[config.mk]
export PLATFORM = ihp-sg13g2
export DESIGN_NAME = pwl_act_unit
export DESIGN_NICKNAME = d
export VERILOG_FILES = /design/src/rtl/pwl_pkg.sv /design/src/rtl/pwl_seg_select.sv /design/src/rtl/pwl_act_unit.sv
export SDC_FILE = /design/constraint.sdc
export NUM_CORES = 2
export LEC_CHECK = 0
export BUFFER_PORTS_ARGS = -buffer_cell sg13g2_buf_2
export CAP_MARGIN = 40
export CORE_AREA = 20 20 581 584
export DETAILED_ROUTE_END_ITERATION = 16
export DIE_AREA = 0 0 601 604
export PLACE_DENSITY = 0.42
export SKIP_LAST_GASP = 1
export SLEW_MARGIN = 40
export SYNTH_ARGS = -nofsm -noshare
export SYNTH_HDL_FRONTEND = slang
export SYNTH_SLANG_ARGS = --single-unit
[constraint.sdc]
create_clock -name clk -period 7.98 [get_ports clk]
set_clock_uncertainty 0.2 [all_clocks]
set_input_delay 0.798 -clock clk [delete_from_list [all_inputs] [get_ports clk]]
set_output_delay 0.798 -clock clk [all_outputs]
set_load 0.03 [all_outputs]
[src/rtl/pwl_pkg.sv]
// Shared types for the piecewise-linear activation unit: segment entry, reset entry,
// and the saturating helpers used by the output stage.
package pwl_pkg;

  localparam int PWL_DATA_W  = 16;
  localparam int PWL_SHIFT_W = 4;

  typedef struct packed {
    logic [PWL_DATA_W-1:0]  bp;
    logic [PWL_SHIFT_W-1:0] shift;
    logic                   zero;
    logic [PWL_DATA_W-1:0]  bias;
  } seg_entry_t;

  // Cleared table answers 0 for every input until software programs it.
  localparam seg_entry_t SEG_RESET = '{bp: '0, shift: '0, zero: 1'b1, bias: '0};

  function automatic logic [PWL_DATA_W-1:0] sat_data(input logic signed [PWL_DATA_W+1:0] v);
    logic signed [PWL_DATA_W+1:0] maxv;
    logic signed [PWL_DATA_W+1:0] minv;
    maxv = {3'b000, {(PWL_DATA_W-1){1'b1}}};
    minv = {3'b111, {(PWL_DATA_W-1){1'b0}}};
    if (v > maxv) return maxv[PWL_DATA_W-1:0];
    if (v < minv) return minv[PWL_DATA_W-1:0];
    return v[PWL_DATA_W-1:0];
  endfunction

  function automatic logic [PWL_DATA_W-1:0] neg_sat(input logic [PWL_DATA_W-1:0] v);
    if (v == {1'b1, {(PWL_DATA_W-1){1'b0}}}) return {1'b0, {(PWL_DATA_W-1){1'b1}}};
    return -v;
  endfunction

endpackage

[src/rtl/pwl_seg_select.sv]
// Segment index: counts breakpoints bp[1..SEG_N-1] that x meets or exceeds (signed).
// Purely combinational; sits inside the first pipeline stage.
module pwl_seg_select #(
  parameter int DATA_W = 16,
  parameter int SEG_N  = 16,
  parameter int K_W    = $clog2(SEG_N)
) (
  input  logic [DATA_W-1:0]           x,
  input  logic [(SEG_N-1)*DATA_W-1:0] bp_hi,
  output logic [K_W-1:0]              k
);

  logic [SEG_N-2:0] ge;

  for (genvar g = 0; g < SEG_N-1; g++) begin : g_cmp
    assign ge[g] = $signed(x) >= $signed(bp_hi[g*DATA_W +: DATA_W]);
  end

  always_comb begin
    k = '0;
    for (int i = 0; i < SEG_N-1; i++) begin
      k = k + K_W'(ge[i]);
    end
  end

endmodule

[src/rtl/pwl_act_unit.sv]
// Pipelined PWL activation y = bias[k] + ((x - bp[k]) >>> shift[k]), 3-cycle latency, global stall on out_ready.
// Optional odd-symmetric mode (table covers x >= 0, sign reapplied at output) via PWL_ODD_SYM_EN.
module pwl_act_unit
  import pwl_pkg::*;
#(
  parameter int DATA_W  = PWL_DATA_W,
  parameter int FRAC_W  = 8,
  parameter int SEG_N   = 16,
  parameter int SHIFT_W = PWL_SHIFT_W
) (
  input  logic                     clk,
  input  logic                     rst,
  input  logic                     in_valid,
  output logic                     in_ready,
  input  logic [DATA_W-1:0]        in_x,
  output logic                     out_valid,
  input  logic                     out_ready,
  output logic [DATA_W-1:0]        out_y,
  input  logic                     tbl_we,
  input  logic [$clog2(SEG_N)-1:0] tbl_addr,
  input  logic [DATA_W-1:0]        tbl_bp,
  input  logic [SHIFT_W-1:0]       tbl_shift,
  input  logic                     tbl_zero,
  input  logic [DATA_W-1:0]        tbl_bias
);

  localparam int K_W = $clog2(SEG_N);
  localparam logic [DATA_W-1:0] DMAX = {1'b0, {(DATA_W-1){1'b1}}};
  localparam logic [DATA_W-1:0] DMIN = {1'b1, {(DATA_W-1){1'b0}}};

  // Entry field widths are fixed by pwl_pkg; reject any parameter set that disagrees.
  if (DATA_W != PWL_DATA_W || SHIFT_W != PWL_SHIFT_W || FRAC_W >= DATA_W || SEG_N < 2) begin : g_param_check
    $error("pwl_act_unit: unsupported parameter set");
  end

  seg_entry_t tbl [SEG_N];

  always_ff @(posedge clk) begin
    if (rst) begin
      for (int i = 0; i < SEG_N; i++) tbl[i] <= SEG_RESET;
    end else if (tbl_we) begin
      tbl[tbl_addr] <= '{bp: tbl_bp, shift: tbl_shift, zero: tbl_zero, bias: tbl_bias};
    end
  end

  logic adv;
  logic s1_vld, s2_vld, s3_vld;

  assign adv       = !s3_vld || out_ready;
  assign in_ready  = adv;
  assign out_valid = s3_vld;

  logic [DATA_W-1:0] xs;
`ifdef PWL_ODD_SYM_EN
  logic x_neg;
  logic s1_neg, s2_neg;
  assign x_neg = in_x[DATA_W-1];
  always_comb begin
    xs = in_x;
    if (x_neg) xs = (in_x == DMIN) ? DMAX : -in_x;
  end
`else
  assign xs = in_x;
`endif

  logic [(SEG_N-1)*DATA_W-1:0] bp_hi;
  for (genvar g = 1; g < SEG_N; g++) begin : g_bp
    assign bp_hi[(g-1)*DATA_W +: DATA_W] = tbl[g].bp;
  end

  logic [K_W-1:0] k;
  pwl_seg_select #(
    .DATA_W(DATA_W),
    .SEG_N (SEG_N),
    .K_W   (K_W)
  ) u_sel (
    .x    (xs),
    .bp_hi(bp_hi),
    .k    (k)
  );

  seg_entry_t        sel;
  seg_entry_t        s1_ent;
  logic [DATA_W-1:0] s1_x;
  assign sel = tbl[k];

  // Difference is one bit wider so x - bp never wraps before the shift.
  logic signed [DATA_W:0] d;
  logic signed [DATA_W:0] sh;
  logic signed [DATA_W:0] s;
  always_comb begin
    d  = $signed({s1_x[DATA_W-1], s1_x}) - $signed({s1_ent.bp[DATA_W-1], s1_ent.bp});
    sh = d >>> s1_ent.shift;
    s  = s1_ent.zero ? '0 : sh;
  end

  logic [DATA_W:0]          s2_s;
  logic [DATA_W-1:0]        s2_bias;
  logic signed [DATA_W+1:0] r;
  logic [DATA_W-1:0]        y;
  always_comb begin
    r = $signed({s2_s[DATA_W], s2_s}) + $signed({{2{s2_bias[DATA_W-1]}}, s2_bias});
    y = sat_data(r);
`ifdef PWL_ODD_SYM_EN
    if (s2_neg) y = neg_sat(y);
`endif
  end

  always_ff @(posedge clk) begin
    if (rst) begin
      s1_vld  <= 1'b0;
      s2_vld  <= 1'b0;
      s3_vld  <= 1'b0;
      s1_x    <= '0;
      s1_ent  <= SEG_RESET;
      s2_s    <= '0;
      s2_bias <= '0;
      out_y   <= '0;
`ifdef PWL_ODD_SYM_EN
      s1_neg  <= 1'b0;
      s2_neg  <= 1'b0;
`endif
    end else if (adv) begin
      s1_vld  <= in_valid;
      s2_vld  <= s1_vld;
      s3_vld  <= s2_vld;
      s1_x    <= xs;
      s1_ent  <= sel;
      s2_s    <= s;
      s2_bias <= s1_ent.bias;
      out_y   <= y;
`ifdef PWL_ODD_SYM_EN
      s1_neg  <= x_neg;
      s2_neg  <= s1_neg;
`endif
    end
  end

endmodule

==> out/metrics.cfg <==
[synth]
synth-seq-cells = 697
post-synth-top-area-fraction = 0.436
synth.yosys.warnings = 1
syn_inst = 5066
synth.avg_cell_area_sq_um = 15.5
yosys.cell_types.count = 45
yosys-top-cells-area = sg13g2_dfrbpq_1 44%, sg13g2_o21ai_1 8.0%, sg13g2_nand2b_1 7.6%
synth_area_sq_um = 78300
post-synth-top-area-cell = sg13g2_dfrbpq_1
synth-seq-area-share = 0.436

[cts]
postCtsSetupBuffers = 0
cts_inserted_buffers = 105
cts.path.max_buffers = 3
cts_tree = built
cts_hold_buffers = 0
tritoncts_num_sinks = 697
clkTransAtPathRegs_ps = 30
clock_latency_ps = 380
cts_root_buffer = sg13g2_buf_16
number_of_instances_resized_during_post_cts_repair = 0
htree_levels = 4

[placement]
port_buffers = 79
detailed_place_hpwl_um = 167000
post-place-ws_ps = 1410
rd_place_congestion = 0.479
total_instance_count_after_detailed_placement = 5788

[timing]
fanout_violations = 2
tns_ps = 0
setup_repair_after_global_routing_missed_its_margin = false
final-setup-viol-count = 0
timing_max_transition_violations_final = 0
max_freq_mhz = 164
tightest_slew_ps = 1200
report.final.hold_viol_count = 0
fin_crit_ps = 6080
final_min_period_over_clock_period = 0.762
setup_slack_ps = 1900
slew_headroom = 0.520

[outcome]
result_of_the_run = finished with violations
violations = fanout limit

[routing]
avgViaCountPerCell = 6.17
drc_errors = 0
route.final.wire_length_um = 211000
drt.antenna.violating_nets = 0
initialDrtViolationCount = 1678
detail_route.first_pass.iterations = 5
wl_per_cell_um = 35.7
vias_after_detailed_routing = 36400

[critical_path]
cp_required_ps = 8030
crit_type = in2reg
critical_path_peak_fanout = 8
worstPathArrival_ps = 6130
worstSetupEndpointType = register
worst_reg2reg_path_length_in_cells = 22
cp-start-kind = primary input

[die]
initial_core_util = 0.250
die_x_um = 601
dieArea_sq_um = 363000
core-area_sq_um = 314000
boundaryPins = 80
tapCellCount = 0
die_y_um = 604
core.rowCount = 148

[final_layout]
num-fill-cells = 21400
layout-drive-gt1-share = 0.0435
finish.cell_count_without_fillers = 5908
design.final.nets = 5957
syn_to_layout_area_delta_pct = 11.3

[global_route]
globalRoutemetal4Util = 0.00174
grt_antenna_before_repair = 4
grt_first_pass_wirelength_um = 301000
global_route.peak_usage_layer = Metal2
overflow = 0
grt_use_total = 0.0736
metal3_usage = 0.129
grt_use_metal2 = 0.167
grt_start_max_net_pins = 17
vias_in_the_first_global_route = 37400

[hold_path]
holdCritPathClass = reg2reg
min_delay_path_depth = 2

[job]
timing.max_cap.violations = 0

[power]
max-vdd-ir-drop_uv = 4930
leakagePower_nw = 14500
cellPowerDensity_nw_per_um2 = 137

==> critical path, cell delays in order <==
cell and delay, ps:
sg13g2_buf_2 110, sg13g2_buf_2 170, sg13g2_buf_1 200, sg13g2_buf_1 200, sg13g2_or2_1 120, sg13g2_a221oi_1 90, sg13g2_a221oi_1 330, sg13g2_and2_1 170
sg13g2_a21oi_2 60, sg13g2_a221oi_1 250, sg13g2_o21ai_1 240, sg13g2_a21o_1 220, sg13g2_a21oi_1 110, sg13g2_mux2_1 140, sg13g2_nand3b_1 90, sg13g2_nand4_1 310
sg13g2_a21oi_1 280, sg13g2_xor2_1 210, sg13g2_a21oi_2 110, sg13g2_nor2_2 210, sg13g2_buf_2 260, sg13g2_buf_1 370, sg13g2_buf_1 430, sg13g2_mux4_1 330
sg13g2_a221oi_1 190, sg13g2_a221oi_1 100
==> cells by family after synthesis <==
| group | synth area share |
|---|---|
| AND/OR/NAND/NOR | 0.230 |
| XOR/XNOR | 0.0152 |
| other | 0.0000927 |
| multiplexers | 0.0663 |
| buffers and inverters | 0.0909 |
| AO/OA/AOI/OAI | 0.161 |
| flip-flops | 0.436 |
==> power by group <==
group	internal (mW)	switching (mW)
Combinational	1.78	1.89
Clock	2.07	1.16
Sequential	4.94	0.128
==> cell usage after synthesis, drive strengths merged <==
library cell	count
or2	24
or3	18
mux4	109
xor2	29
a21o	83
and2	21
a221oi	191
nand3	48
nor3	233
tiehi	1
o21ai	687
nor2	184
nand4	21
nand3b	14
nand2b	656
and3	12
a22oi	44
and4	3
buf	627
dfrbpq	697
nand2	714
or4	4
xnor2	53
inv	140
nor2b	139
mux2	57
nor4	30
a21oi	227
==> placed cells by master, fill, tap and decap left out, types with 21 or more instances in the layout <==
cell	netlist	layout
sg13g2_xor2_1	29	29
sg13g2_or2_1	24	24
sg13g2_nor2_1	177	177
sg13g2_dfrbpq_1	697	697
sg13g2_xnor2_1	53	53
sg13g2_nand2_1	711	711
sg13g2_nand3_1	48	48
sg13g2_buf_16	17	114
sg13g2_o21ai_1	687	687
sg13g2_buf_2	51	88
sg13g2_a22oi_1	44	44
sg13g2_a21oi_1	219	219
sg13g2_tiehi	1	697
sg13g2_nor3_1	231	228
sg13g2_inv_1	127	128
sg13g2_mux4_1	109	109
sg13g2_buf_1	479	564
sg13g2_a221oi_1	191	191
sg13g2_nor4_1	25	25
sg13g2_a21o_1	81	81
sg13g2_and2_1	21	21
sg13g2_nand2b_1	656	656
sg13g2_nor2b_1	134	134
sg13g2_nand4_1	21	21
sg13g2_mux2_1	55	55
==> registers in the layout, summed over array words and instances (netlist names) <==
name       flops
out_valid      1
out_y         16
s1_ent        37
s1_vld         1
s1_x          16
s2_bias       16
s2_s          17
s2_vld         1
tbl          592
==> per-stage QoR <==
stage	hold slack, ps	utilization	instance area [sq um]	total power, mW
after global placement	82.7	0.261	82000	8.80
after global routing	90.5	0.278	87200	12.5
final	87.9	0.278	87200	12.0
after floorplan	70.1	-	83400	8.19
after CTS	43.2	0.278	87200	12.1
after detailed placement	83.1	0.261	82000	8.82
==> worst paths after layout <==
check / start / to / slack [ps]
max reg2reg: tbl[5][23] / s1_ent[4] / 2520
min: s2_vld / out_valid / 90
min reg2reg: s2_vld / out_valid / 90
max: in_x[14] / s1_ent[4] / 1900
==> metal layers <==
metal,up-vias,routed length (um)
Metal2,17000,106000
Metal3,559,100000
Metal1,18900,-
Metal4,4,4930
Metal5,-,43
==> cell type report <==
cell class | instances | area [sq um] | share of cell area
sequential | 697 | 34100 | 0.392
tie | 697 | 5060 | 0.0580
multi-input combinational | 3601 | 37100 | 0.425
clock buffer | 114 | 5170 | 0.0593
clock inverter | 1 | 5.44 | 0.0000624
timing repair buffer | 653 | 4910 | 0.0563
antenna | 5 | 27.2 | 0.000312
inverter | 140 | 804 | 0.00922
Note: power is estimated with default switching activity, not from simulation.
